### src/rtl/i2c_pkg.sv
// Shared I2C target definitions: FSM state encoding and default parameters.
// Latency: n/a (definitions only).
// Backpressure: n/a.
package i2c_pkg;

  localparam logic [6:0] DEF_DEV_ADDR = 7'h50;
  localparam int         DEF_NREGS    = 16;

  typedef enum logic [2:0] {
    IDLE,
    ADDR,
    ADDR_ACK,
    WR_BYTE,
    WR_ACK,
    RD_BYTE,
    RD_ACK,
    IGNORE
  } i2c_state_t;

endpackage

### src/rtl/i2c_line_sync.sv
// Synchronizes raw SCL/SDA pins and flags SCL edges plus START/STOP conditions.
// Latency: 3 clk from pin change to event pulse (2 sync flops + registered detect).
// Backpressure: none; events are single-cycle pulses that must be consumed when seen.
module i2c_line_sync (
  input  logic clk,
  input  logic resetn,
  input  logic scl_in,
  input  logic sda_in,
  output logic sda,
  output logic scl_rise,
  output logic scl_fall,
  output logic start_det,
  output logic stop_det
);

  // [0],[1] are the metastability pair, [2] is the one-cycle-older copy for edges
  logic [2:0] scl_sh;
  logic [2:0] sda_sh;

  // Shift pins through the synchronizer chain; idle bus level (1) during reset
  always_ff @(posedge clk or negedge resetn) begin
    if (!resetn) begin
      scl_sh <= 3'b111;
      sda_sh <= 3'b111;
    end else begin
      scl_sh <= {scl_sh[1:0], scl_in};
      sda_sh <= {sda_sh[1:0], sda_in};
    end
  end

  // Register edge and START/STOP pulses; START/STOP need SCL high on both samples
  always_ff @(posedge clk or negedge resetn) begin
    if (!resetn) begin
      scl_rise  <= 1'b0;
      scl_fall  <= 1'b0;
      start_det <= 1'b0;
      stop_det  <= 1'b0;
    end else begin
      scl_rise  <=  scl_sh[1] & ~scl_sh[2];
      scl_fall  <= ~scl_sh[1] &  scl_sh[2];
      start_det <=  scl_sh[1] &  scl_sh[2] & ~sda_sh[1] &  sda_sh[2];
      stop_det  <=  scl_sh[1] &  scl_sh[2] &  sda_sh[1] & ~sda_sh[2];
    end
  end

  // Delayed SDA lines up with the registered event pulses
  assign sda = sda_sh[2];

endmodule

### src/rtl/i2c_target_regs.sv
// I2C target exposing NREGS 8-bit registers with an auto-incrementing pointer.
// Latency: 3 clk pin-to-event; sda_out updates 1 clk after a detected SCL fall.
// Backpressure: none; never stretches SCL, wr_valid strobes cannot be stalled.
module i2c_target_regs
  import i2c_pkg::*;
#(
  parameter logic [6:0] DEV_ADDR = DEF_DEV_ADDR,
  parameter int         NREGS    = DEF_NREGS
) (
  input  logic                     clk,
  input  logic                     resetn,
  input  logic                     scl_in,
  input  logic                     sda_in,
  output logic                     sda_out,
  output logic                     busy,
  output logic                     wr_valid,
  output logic [$clog2(NREGS)-1:0] wr_addr,
  output logic [7:0]               wr_data,
  input  logic [$clog2(NREGS)-1:0] host_addr,
  output logic [7:0]               host_rdata
);

  localparam int PW = $clog2(NREGS);

  logic sda;
  logic scl_rise;
  logic scl_fall;
  logic start_det;
  logic stop_det;

  i2c_line_sync u_line_sync (
    .clk       (clk),
    .resetn    (resetn),
    .scl_in    (scl_in),
    .sda_in    (sda_in),
    .sda       (sda),
    .scl_rise  (scl_rise),
    .scl_fall  (scl_fall),
    .start_det (start_det),
    .stop_det  (stop_det)
  );

  i2c_state_t    state;
  logic [3:0]    bit_cnt;
  logic [7:0]    shreg;
  logic [PW-1:0] ptr;
  logic          rw;
  logic          first_byte;   // next written byte is the register pointer
  logic          mack;         // controller's ACK/NACK bit after a read byte
  logic [7:0]    regs [NREGS];

  assign host_rdata = regs[host_addr];

  // Bus protocol FSM; START/STOP override every state, data bits move on SCL edges
  always_ff @(posedge clk or negedge resetn) begin
    if (!resetn) begin
      state      <= IDLE;
      bit_cnt    <= 4'd0;
      shreg      <= 8'h00;
      ptr        <= '0;
      rw         <= 1'b0;
      first_byte <= 1'b0;
      mack       <= 1'b1;
      sda_out    <= 1'b1;
      busy       <= 1'b0;
      wr_valid   <= 1'b0;
      wr_addr    <= '0;
      wr_data    <= 8'h00;
      for (int i = 0; i < NREGS; i++) regs[i] <= 8'h00;
    end else begin
      wr_valid <= 1'b0;
      if (start_det) begin
        // ptr is kept so a pointer write can be followed by a repeated-START read
        state   <= ADDR;
        bit_cnt <= 4'd0;
        sda_out <= 1'b1;
        busy    <= 1'b0;
      end else if (stop_det) begin
        state   <= IDLE;
        sda_out <= 1'b1;
        busy    <= 1'b0;
      end else begin
        case (state)
          ADDR: begin
            if (scl_rise) begin
              shreg   <= {shreg[6:0], sda};
              bit_cnt <= bit_cnt + 4'd1;
            end else if (scl_fall && bit_cnt == 4'd8) begin
              bit_cnt <= 4'd0;
              if (shreg[7:1] == DEV_ADDR) begin
                state      <= ADDR_ACK;
                sda_out    <= 1'b0;
                busy       <= 1'b1;
                rw         <= shreg[0];
                first_byte <= 1'b1;
              end else begin
                state <= IGNORE;
              end
            end
          end
          ADDR_ACK: begin
            if (scl_fall) begin
              if (rw) begin
                state   <= RD_BYTE;
                shreg   <= regs[ptr];
                sda_out <= regs[ptr][7];
              end else begin
                state   <= WR_BYTE;
                sda_out <= 1'b1;
              end
            end
          end
          WR_BYTE: begin
            if (scl_rise) begin
              shreg   <= {shreg[6:0], sda};
              bit_cnt <= bit_cnt + 4'd1;
            end else if (scl_fall && bit_cnt == 4'd8) begin
              state   <= WR_ACK;
              sda_out <= 1'b0;
              bit_cnt <= 4'd0;
              if (first_byte) begin
                first_byte <= 1'b0;
                ptr        <= shreg[PW-1:0];
              end else begin
                regs[ptr] <= shreg;
                wr_valid  <= 1'b1;
                wr_addr   <= ptr;
                wr_data   <= shreg;
                ptr       <= ptr + PW'(1);
              end
            end
          end
          WR_ACK: begin
            if (scl_fall) begin
              state   <= WR_BYTE;
              sda_out <= 1'b1;
            end
          end
          RD_BYTE: begin
            if (scl_rise) begin
              bit_cnt <= bit_cnt + 4'd1;
            end else if (scl_fall) begin
              if (bit_cnt == 4'd8) begin
                state   <= RD_ACK;
                sda_out <= 1'b1;
                bit_cnt <= 4'd0;
                ptr     <= ptr + PW'(1);
              end else begin
                sda_out <= shreg[6];
                shreg   <= {shreg[6:0], 1'b0};
              end
            end
          end
          RD_ACK: begin
            if (scl_rise) begin
              mack <= sda;
            end else if (scl_fall) begin
              if (!mack) begin
                state   <= RD_BYTE;
                shreg   <= regs[ptr];
                sda_out <= regs[ptr][7];
              end else begin
                state   <= IGNORE;
                sda_out <= 1'b1;
              end
            end
          end
          default: begin
            // IDLE and IGNORE wait for the next START with SDA released
            sda_out <= 1'b1;
          end
        endcase
      end
    end
  end

endmodule

### config.mk
export PLATFORM = ihp-sg13g2
export DESIGN_NAME = i2c_target_regs
export DESIGN_NICKNAME = d
export VERILOG_FILES = /design/src/rtl/i2c_pkg.sv /design/src/rtl/i2c_line_sync.sv /design/src/rtl/i2c_target_regs.sv
export SDC_FILE = /design/constraint.sdc
export NUM_CORES = 1
export LEC_CHECK = 0
export BUFFER_PORTS_ARGS = -buffer_cell sg13g2_buf_2
export CAP_MARGIN = 20
export CORE_MARGIN = 17
export CORE_UTILIZATION = 45
export CTS_BUF_LIST = sg13g2_buf_16
export DETAILED_ROUTE_END_ITERATION = 16
export SLEW_MARGIN = 20
export SYNTH_ARGS = -nofsm -noshare
export SYNTH_HDL_FRONTEND = slang
export SYNTH_SLANG_ARGS = --single-unit
### constraint.sdc
create_clock -name clk -period 1.96 [get_ports clk]
set_input_delay 0 -clock clk [delete_from_list [all_inputs] [get_ports clk]]
set_output_delay 0 -clock clk [all_outputs]
set_load 0.01 [all_outputs]
==> impl_metrics.toml, run 1 <==
[hold_path]
worstHoldPathType = "in2async"

[placed_design]
pre_cts_ws_ps = 163.6
io_buffers = 30
routabilityCongestion = 0.4849
placedCellCount = 835
hpwl_um = 26160

[yosys]
yosysSeqAreaShare_pct = 49.48
yosysWarningCount = 1
syn-mean-instance-area_um2 = 22.65
synth_most_common_cell = "dfrbpq_1"
ys.flop_type = "dfrbpq_1"
syn_inst = 765
ys_ff_latch = 175
synth_top_area_share_pct = 49.48
synthTopCellsByArea = "dfrbpq_1 (49%), mux2_1 (16%), mux4_1 (13%), o21ai_1 (2.4%), buf_1 (2.1%)"
synth_common_cells = "dfrbpq_1 (175), mux2_1 (157), mux4_1 (61)"
synth_top_area_cell = "dfrbpq_1"
syn_nets = 773
syn_area_mm2 = 0.01733
synth.distinct_cells = 34

[route]
vias = 6780
wl_metal4_um = 1255
drc = 0
drt_iter0_drc = 404
wl_per_cell_um = 39.26
avgViaCountPerCell = 7.525
drt-metal2-wl_um = 17600
ant_nets = 0
wl_um = 35370
drt_first_pass_iters = 5
dr_wl_metal3_um = 16490

[cts]
cts_num_sinks = 175
htreeDepth = 5
clk_latency_ps = 290
post-cts-setup-buffer-count = 0
cts_buffer_depth = 3
root_buffer = "buf_16"
cts_made_buffers = 49
cts_tree = "built"
clkTransAtPathRegs_ps = 20

[floorplan]
taps = 0
start_util_pct = 45.89
io_pins = 31
core_mm2 = 0.03775
std_cell_rows = 51
fp.dieH_um = 230.2
die_area_mm2 = 0.05300
die_w_um = 230.2

[grt]
antenna_found_initial = 0
grt_usage_pct = 9.018
grt_pass1_vias = 7163
grt_max_degree = 17
gr-total-overflow = 0
grt_pass1_wl_um = 54220

[sta]
worstMarginPinSlew_ps = 396.8
fin_crit_sh_pct = 91.91
rsz0062_at_grt = "false"
drv_slew = 0
finClkSkew_ps = 5.853
period_minus_slack_ps = 1801
slew_headroom_pct = 84.17
setup_ws_ps = 158.5
hold_viol = 0
fanout_violations = 1
fmax_ghz = 0.5551
setup_tns_ps = 0
setup_viol = 0

[layout]
drive_gt1_share_pct = 11.43
syn2layout_area_growth_pct = 15.54
fin_nets = 896
fin_cells = 901
n_antenna_cell = 0

[setup_path]
critPathArrivalTime_ps = 1970
cp-endpoint = "regs[125]"
reg2reg_from = "bit_cnt[3]"
path_class = "reg2reg"
reg2reg_to = "regs[125]"
path_max_fanout = 8
startpoint_type = "register"
rr_worst_depth = 7
crit_start = "bit_cnt[3]"
r2r_slack_ps = 160
critPathRequiredTime_ps = 2120
endpoint_kind = "register"

[power]
vdd_ir_drop_max_mv = 8.480
total_leakage_power_nw = 1265
p_per_area_mw_per_mm2 = 562.5
power_w = 0.01126

[run]
cap_viol_max_count = 0

[run_status]
status = "complete, but fails checks"
violations = "max-fanout violations"
registers in the layout (all words and copies together) (netlist names), 3 cells and up:
name and count:
wr_data 8, u_line_sync.scl_sh 3, u_line_sync.sda_sh 3, state 3, regs 128, shreg 8, wr_addr 4, ptr 4
bit_cnt 4
through the flow:
step / utilization [%] / cell area (µm²) / hold WS, ps
after global placement: 46.82 / 17680 / 114.2
after CTS: 53.01 / 20010 / 123.2
after detailed placement: 46.82 / 17680 / 112.0
after global routing: 53.02 / 20020 / 140.6
after floorplan: - / 17330 / 50.84
final: 53.02 / 20020 / 137.1
cell families after synthesis:
group           Yosys count  share of synthesized area [%]
xor+xnor                  5                         0.4189
simple gates            175                          9.509
buf+inv                 106                          5.728
mux                     218                          29.86
flops                   175                          49.48
compound gates           86                          5.003
worst max-delay path, stage by stage, from the launching register on:
cell	delay (ps)
dfrbpq_1	200
nor2b_1	210
nand3_1	170
or4_1	290
buf_2	170
nor4_2	210
buf_2	220
mux2_1	190
power breakdown:
group	internal [W]	switching, W	total [W]
clock network	0.00364	0.00138	0.00503
logic	0.000412	0.000630	0.00104
registers	0.00504	0.000151	0.00519
total	0.00909	0.00216	0.0113
routing by layer:
metal	vias to the layer above	track usage, %	part of all wire, %
Metal5	-	0	0.062
Metal4	3	0.1569	3.5
Metal3	195	14.79	47
Metal2	3318	21.83	50
Metal1	3264	-	-
layout make-up:
| class | instances | area [µm²] |
|---|---|---|
| repair buffers | 157 | 1263 |
| clock buffers | 49 | 2223 |
| clock inverters | 15 | 81.65 |
| fillers | 1923 | 17740 |
| flip-flops and latches | 175 | 8573 |
| multi-input cells | 484 | 7764 |
| inverters | 21 | 114.3 |
worst min path at each step:
stage / startpoint / endpoint / slack, ps / cells past startpoint
4_1_cts: resetn / regs[3] / 120 / 2
3_3_place_gp: scl_in / u_line_sync.scl_sh[0] / 110 / 2
2_1_floorplan: scl_in / u_line_sync.scl_sh[0] / 50 / 1
3_5_place_dp: scl_in / u_line_sync.scl_sh[0] / 110 / 2
6_report: resetn / regs[3] / 140 / 2
5_1_grt: resetn / regs[3] / 140 / 2
layout by cell type, fill, tap and decap left out, types with 4 or more instances in the layout:
master    synthesis  layout
nor2b_1          10      10
a21oi_1          16      16
nor4_1            7       7
nand3_1          12      12
inv_1            21      36
a221oi_1          9       9
a21o_1            5       5
and2_1           10      10
and3_1            4       4
or2_1             6       6
nand4_1          10      10
a22oi_1          11      11
o21ai_1          45      45
nor2_1           29      28
buf_16            1      49
mux2_1          157     157
nor3_1            8       8
buf_2            21      40
nand2_1          27      27
mux4_1           61      61
dfrbpq_1        175     175
buf_1            50     113
nand2b_1         34      34
nor3_2            7       7
what timing repair did:
action,CTS,global route
resized for setup,0,1
setup endpoints to repair,0,1
hold endpoints to repair,2,0
hold buffers,2,0
(Power assumes the default switching activity.)
==> inputs of run 2 (changes only) <==
--- a/config.mk
+++ b/config.mk
@@ -5,8 +5,8 @@
 export SDC_FILE = /design/constraint.sdc
 export NUM_CORES = 1
 export LEC_CHECK = 0
+export ABC_AREA = 1
 export BUFFER_PORTS_ARGS = -buffer_cell sg13g2_buf_2
-export CAP_MARGIN = 20
 export CORE_MARGIN = 17
 export CORE_UTILIZATION = 45
 export CTS_BUF_LIST = sg13g2_buf_16
==> run 2 against run 1 <==
Against the previous run:
- the flow still finishes with violations (max-fanout violations)
- routed wire length is 16% higher
- setup slack better by 26 ps
- sequential share of layout area is 0.78 points lower
- count of clock-buffer cells in the layout stayed put
- die area is 0.37% higher
- clock skew is 0.96 ps lower
- via count is 36% higher
- fmax is 1.4% higher
- total power is 3.6% higher
==> impl_metrics.toml, run 2 <==
[run_status]
status = "complete, but fails checks"
violations = "max-fanout violations"

[layout]
final_cell_area_mm2 = 0.02039
largest_reg_flops = 128
nFillCells = 2145
fin_cells = 1422
registers.top_by_ff_count = "regs"
reg_top3 = "regs (128), shreg (8), wr_data (8)"
syn2layout_area_growth_pct = 17.19
n_antenna_cell = 0
final_cell_mix = "nand2_1 (323), o21ai_1 (227), dfrbpq_1 (175)"
fin_nets = 1417
drive_gt1_share_pct = 8.158
final_common_cell = "nand2_1"

[placed_design]
pre_cts_ws_ps = 208.6
placedCellCount = 1356
io_buffers = 30
hpwl_um = 30760
placed_cell_area_mm2 = 0.01806
routabilityCongestion = 0.5045

[power]
p_per_area_mw_per_mm2 = 572.0
total_leakage_power_nw = 1210
vdd_ir_drop_max_mv = 55.74

[route]
dr_wl_metal3_um = 19770
wl_um = 41150
drt_iter0_drc = 541
avgViaCountPerCell = 6.480
drt_first_pass_iters = 5
wl_metal4_um = 2215
ant_nets = 0
vias = 9215
drc = 0
wl_per_cell_um = 28.94
drt-metal2-wl_um = 19050

[yosys]
syn_nets = 1260
ys.flop_type = "dfrbpq_1"
syn_area_mm2 = 0.01740
syn_inst = 1252
synth_common_cells = "nand2_1 (323), o21ai_1 (227), dfrbpq_1 (175)"
synth_top_area_share_pct = 49.27
synth.distinct_cells = 27
syn-mean-instance-area_um2 = 13.90
synth_top_area_cell = "dfrbpq_1"
synth_most_common_cell = "nand2_1"
synthTopCellsByArea = "dfrbpq_1 (49%), nand2_1 (13%), o21ai_1 (12%), nor2_1 (4.3%), nand3_1 (4.2%)"
ys_ff_latch = 175
yosysSeqAreaShare_pct = 49.27
yosysWarningCount = 1

[run]
cap_viol_max_count = 0

[grt]
antenna_found_initial = 0
gr-total-overflow = 0
grt_usage_pct = 10.13
grt_max_degree = 17
grt_pass1_vias = 9077
grt_pass1_wl_um = 62780

[sta]
period_minus_slack_ps = 1776
setup_tns_ps = 0
fanout_violations = 1
setup_viol = 0
rsz0062_at_grt = "false"
holdWs_ps = 107.4
fin_crit_sh_pct = 90.61
slew_headroom_pct = 84.99
fmax_ghz = 0.5631
setup_ws_ps = 184.0
finClkSkew_ps = 4.889
hold_viol = 0
worstMarginPinSlew_ps = 376.4
drv_slew = 0

[cts]
cts_tree = "built"
clkTransAtPathRegs_ps = 20
htreeDepth = 5
cts_made_buffers = 49
clk_latency_ps = 290
cts_buffer_depth = 3
cts_num_sinks = 175
root_buffer = "buf_16"

[setup_path]
critPathArrivalTime_ps = 1930
path_class = "reg2reg"
critPathRequiredTime_ps = 2110
path_max_fanout = 8
rr_worst_depth = 7
r2r_slack_ps = 180
endpoint_kind = "register"
startpoint_type = "register"

[floorplan]
std_cell_rows = 51
fp.dieH_um = 230.6
die_area_mm2 = 0.05319
taps = 0
core_mm2 = 0.03785
io_pins = 31
start_util_pct = 45.98
die_w_um = 230.6

[hold_path]
worstHoldPathType = "in2async"
-- run 2: cell types whose count changed after synthesis, moves of 42 or more --
cell / delta
nand2_1: +296
mux2_1: -157
a21oi_1: +42
mux4_1: -61
o21ai_1: +182
nor2_1: +74
nand3_1: +69
inv_1: +70
-- run 2: kinds of logic after synthesis --
family / Yosys count / synth area share, %
flip-flops: 175 / 49.27
AND/OR/NAND/NOR: 604 / 27.58
AO/OA/AOI/OAI: 300 / 15.79
XOR/XNOR: 2 / 0.1668
buffers and inverters: 171 / 7.185
-- run 2: stage by stage --
step                      util, %  total power (W)
after CTS                   53.88          0.01167
final                       53.88          0.01167
after floorplan                 -         0.006144
after global routing        53.88          0.01203
after global placement      47.71         0.006596
after detailed placement    47.71         0.006610
-- run 2: cell type report --
type	instances	area (µm²)	area share (%)
multi-input combinational	906	7577	37.16
clock buffer	49	2223	10.90
inverter	95	531.6	2.607
sequential	175	8573	42.04
timing repair buffer	182	1406	6.896
clock inverter	15	81.65	0.4004
-- run 2: worst max-delay path, cell delays in order, from the launching register on --
cell	delay, ps
dfrbpq_1	230
inv_1	160
nor2_1	340
buf_1	280
buf_1	180
nand2_2	130
buf_1	190
o21ai_1	120
-- run 2: worst paths after layout --
kind / from / end
setup / recovery: ptr[0] / regs[53]
hold / removal: resetn / regs[23]
setup reg to reg: ptr[0] / regs[53]
hold reg to reg: u_line_sync.scl_sh[0] / u_line_sync.scl_sh[1]
max in group asynchronous: resetn / regs[25]
min in group clk: scl_in / u_line_sync.scl_sh[0]
-- run 2: layer usage --
| layer | global-route usage [%] | share of wire (%) |
|---|---|---|
| Metal3 | 17.34 | 48 |
| Metal2 | 23.53 | 46 |
| Metal5 | 0.08347 | 0.29 |
| Metal4 | 0.2032 | 5.4 |
-- run 2: timing repair --
action | 4_1_cts | 5_1_grt
hold buffers | 2 | 0
setup buffers | 0 | 0
hold endpoints to repair | 2 | 0
gates resized for setup | 0 | 0
-- run 2: where the power goes --
group / internal (W) / switching, W / total [W]
logic: 0.000398 / 0.00104 / 0.00144
registers: 0.00507 / 0.0000947 / 0.00517
clock network: 0.00364 / 0.00141 / 0.00506
==> inputs of run 3 (changes only) <==
--- a/config.mk
+++ b/config.mk
@@ -6,11 +6,13 @@
 export NUM_CORES = 1
 export LEC_CHECK = 0
 export ABC_AREA = 1
-export BUFFER_PORTS_ARGS = -buffer_cell sg13g2_buf_2
 export CORE_MARGIN = 17
 export CORE_UTILIZATION = 45
 export CTS_BUF_LIST = sg13g2_buf_16
 export DETAILED_ROUTE_END_ITERATION = 16
+export DONT_BUFFER_PORTS = 1
+export PLACE_DENSITY_LB_ADDON = 0.3
+export SKIP_LAST_GASP = 1
 export SLEW_MARGIN = 20
 export SYNTH_ARGS = -nofsm -noshare
 export SYNTH_HDL_FRONTEND = slang
==> run 3 against run 2 <==
Against the previous run:
- the run ends with negative hold slack, max-fanout violations unresolved
- non-clock buffer count shrank 75
- count of clock-buffer cells in the layout is the same
- fmax grew 1.8%
- critical path type unchanged
- critical endpoint is now shreg[0]
==> impl_metrics.toml, run 3 (synthesis results as in run 2) <==
[run_status]
status = "complete, but fails checks"
violations = "negative hold slack, max-fanout violations"

[cts]
clkTransAtPathRegs_ps = 20
post-cts-setup-buffer-count = 0
cts_tree = "built"
root_buffer = "buf_16"
cts_buffer_depth = 3
htreeDepth = 5
cts_made_buffers = 49
cts_num_sinks = 175
clk_latency_ps = 290

[setup_path]
path_class = "reg2reg"
slowest_delay_ps = 240
critPathRequiredTime_ps = 2120
crit_top_cell = "nor2_1"
startpoint_type = "register"
endpoint_kind = "register"
critPathArrivalTime_ps = 1900
crit_chain = "inv_1 -> nor2_1 -> buf_1 -> buf_1 -> nand2_1 -> o21ai_1 -> nor2_1 -> nor2_1 -> nor2_1 -> nand2_1 -> nand2_1 -> a21oi_1"
slowest_stage = "buf_1"
path_max_fanout = 7

[layout]
fin_nets = 1342
syn2layout_area_growth_pct = 13.97
registers.top_by_ff_count = "regs"
n_antenna_cell = 0
reg_top3 = "regs (128), shreg (8), wr_data (8)"
fin_cells = 1347
final_common_cell = "nand2_1"
largest_reg_flops = 128
final_cell_mix = "nand2_1 (323), o21ai_1 (227), dfrbpq_1 (175)"
drive_gt1_share_pct = 6.236

[power]
total_leakage_power_nw = 1233
power_w = 0.01159
vdd_ir_drop_max_mv = 9.916
p_per_area_mw_per_mm2 = 584.3

[placed_design]
routabilityCongestion = 0.4933
pre_cts_ws_ps = 262.5
io_buffers = 0
placedCellCount = 1271
hpwl_um = 27560

[hold_path]
worstHoldPathType = "in2async"

[sta]
period_minus_slack_ps = 1744
setup_ws_ps = 215.6
fmax_ghz = 0.5732
slew_headroom_pct = 86.18
setup_viol = 0
drv_slew = 0
holdWs_ps = -133.6
finClkSkew_ps = 10.50
fanout_violations = 2
rsz0062_at_grt = "false"
hold_viol = 121
worstMarginPinSlew_ps = 346.4
fin_crit_sh_pct = 89.00
setup_tns_ps = 0

[route]
ant_nets = 0
wl_um = 39780
vias = 8886
drt_first_pass_iters = 4
avgViaCountPerCell = 6.597
drt_iter0_drc = 517
drc = 0
wl_per_cell_um = 29.53

[grt]
grt_usage_pct = 9.746
antenna_found_initial = 0
grt_max_degree = 135
grt_pass1_vias = 8648
gr-total-overflow = 0
grt_pass1_wl_um = 60390

[floorplan]
die_area_mm2 = 0.05319
fp.dieH_um = 230.6
std_cell_rows = 51
die_w_um = 230.6
start_util_pct = 45.98
taps = 0
core_mm2 = 0.03785
io_pins = 31

[run]
cap_viol_max_count = 0
==> run 3: worst max-delay path: cells and delay by family, from the launching register on <==
kind                   cells  cell delay, ps
AOI/OAI and AO/OA          2             140
and+or+nand+nor            7             620
buffers and inverters      3             640
DFF                        1             230
==> run 3: through the flow <==
step	hold WS, ps	instance area [µm²]	util [%]
3_3_place_gp	53.57	17390	45.94
6_report	-133.6	19830	52.40
2_1_floorplan	50.84	17400	-
4_1_cts	15.60	19760	52.20
3_5_place_dp	53.02	17390	45.94
5_1_grt	35.73	19830	52.40
==> run 3: metal layers <==
| layer | vias up | GRT usage (%) | routed length [µm] |
|---|---|---|---|
| Metal2 | 4119 | 22.31 | 18080 |
| Metal1 | 4405 | - | - |
| Metal5 | - | 0 | 4 |
| Metal3 | 360 | 17.02 | 19420 |
| Metal4 | 2 | 0.1951 | 2269 |
==> run 3: final timing paths <==
check                                 startpoint                     to  slack [ps]  depth (start not counted)
max reg2reg                               ptr[0]               shreg[0]         220                         12
min reg2reg                u_line_sync.sda_sh[0]  u_line_sync.sda_sh[1]         190                          0
min in group clk                    host_addr[3]          host_rdata[5]          90                          1
max in group asynchronous                 resetn             wr_addr[0]         940                          4
min                                       resetn               state[2]        -130                          0
max                                       ptr[0]               shreg[0]         220                         12
==> run 3: area by class of cell <==
| type | instances | area (µm²) |
|---|---|---|
| flip-flops and latches | 175 | 8573 |
| clock inverters | 15 | 81.65 |
| multi-input cells | 906 | 7577 |
| fillers | 2202 | 18020 |
| repair buffers | 107 | 845.5 |
| clock buffers | 49 | 2223 |
| inverters | 95 | 531.6 |
==> run 3: report_power, final <==
part / internal (W) / switching [W]
Sequential: 0.00507 / 0.0000948
Clock: 0.00364 / 0.00144
Combinational: 0.000372 / 0.000966
==> run 3: timing repair <==
action | CTS | global route
endpoints found under the hold margin | 40 | 2
setup endpoints to repair | 0 | 0
gates resized for setup | 0 | 0
hold buffers | 4 | 2
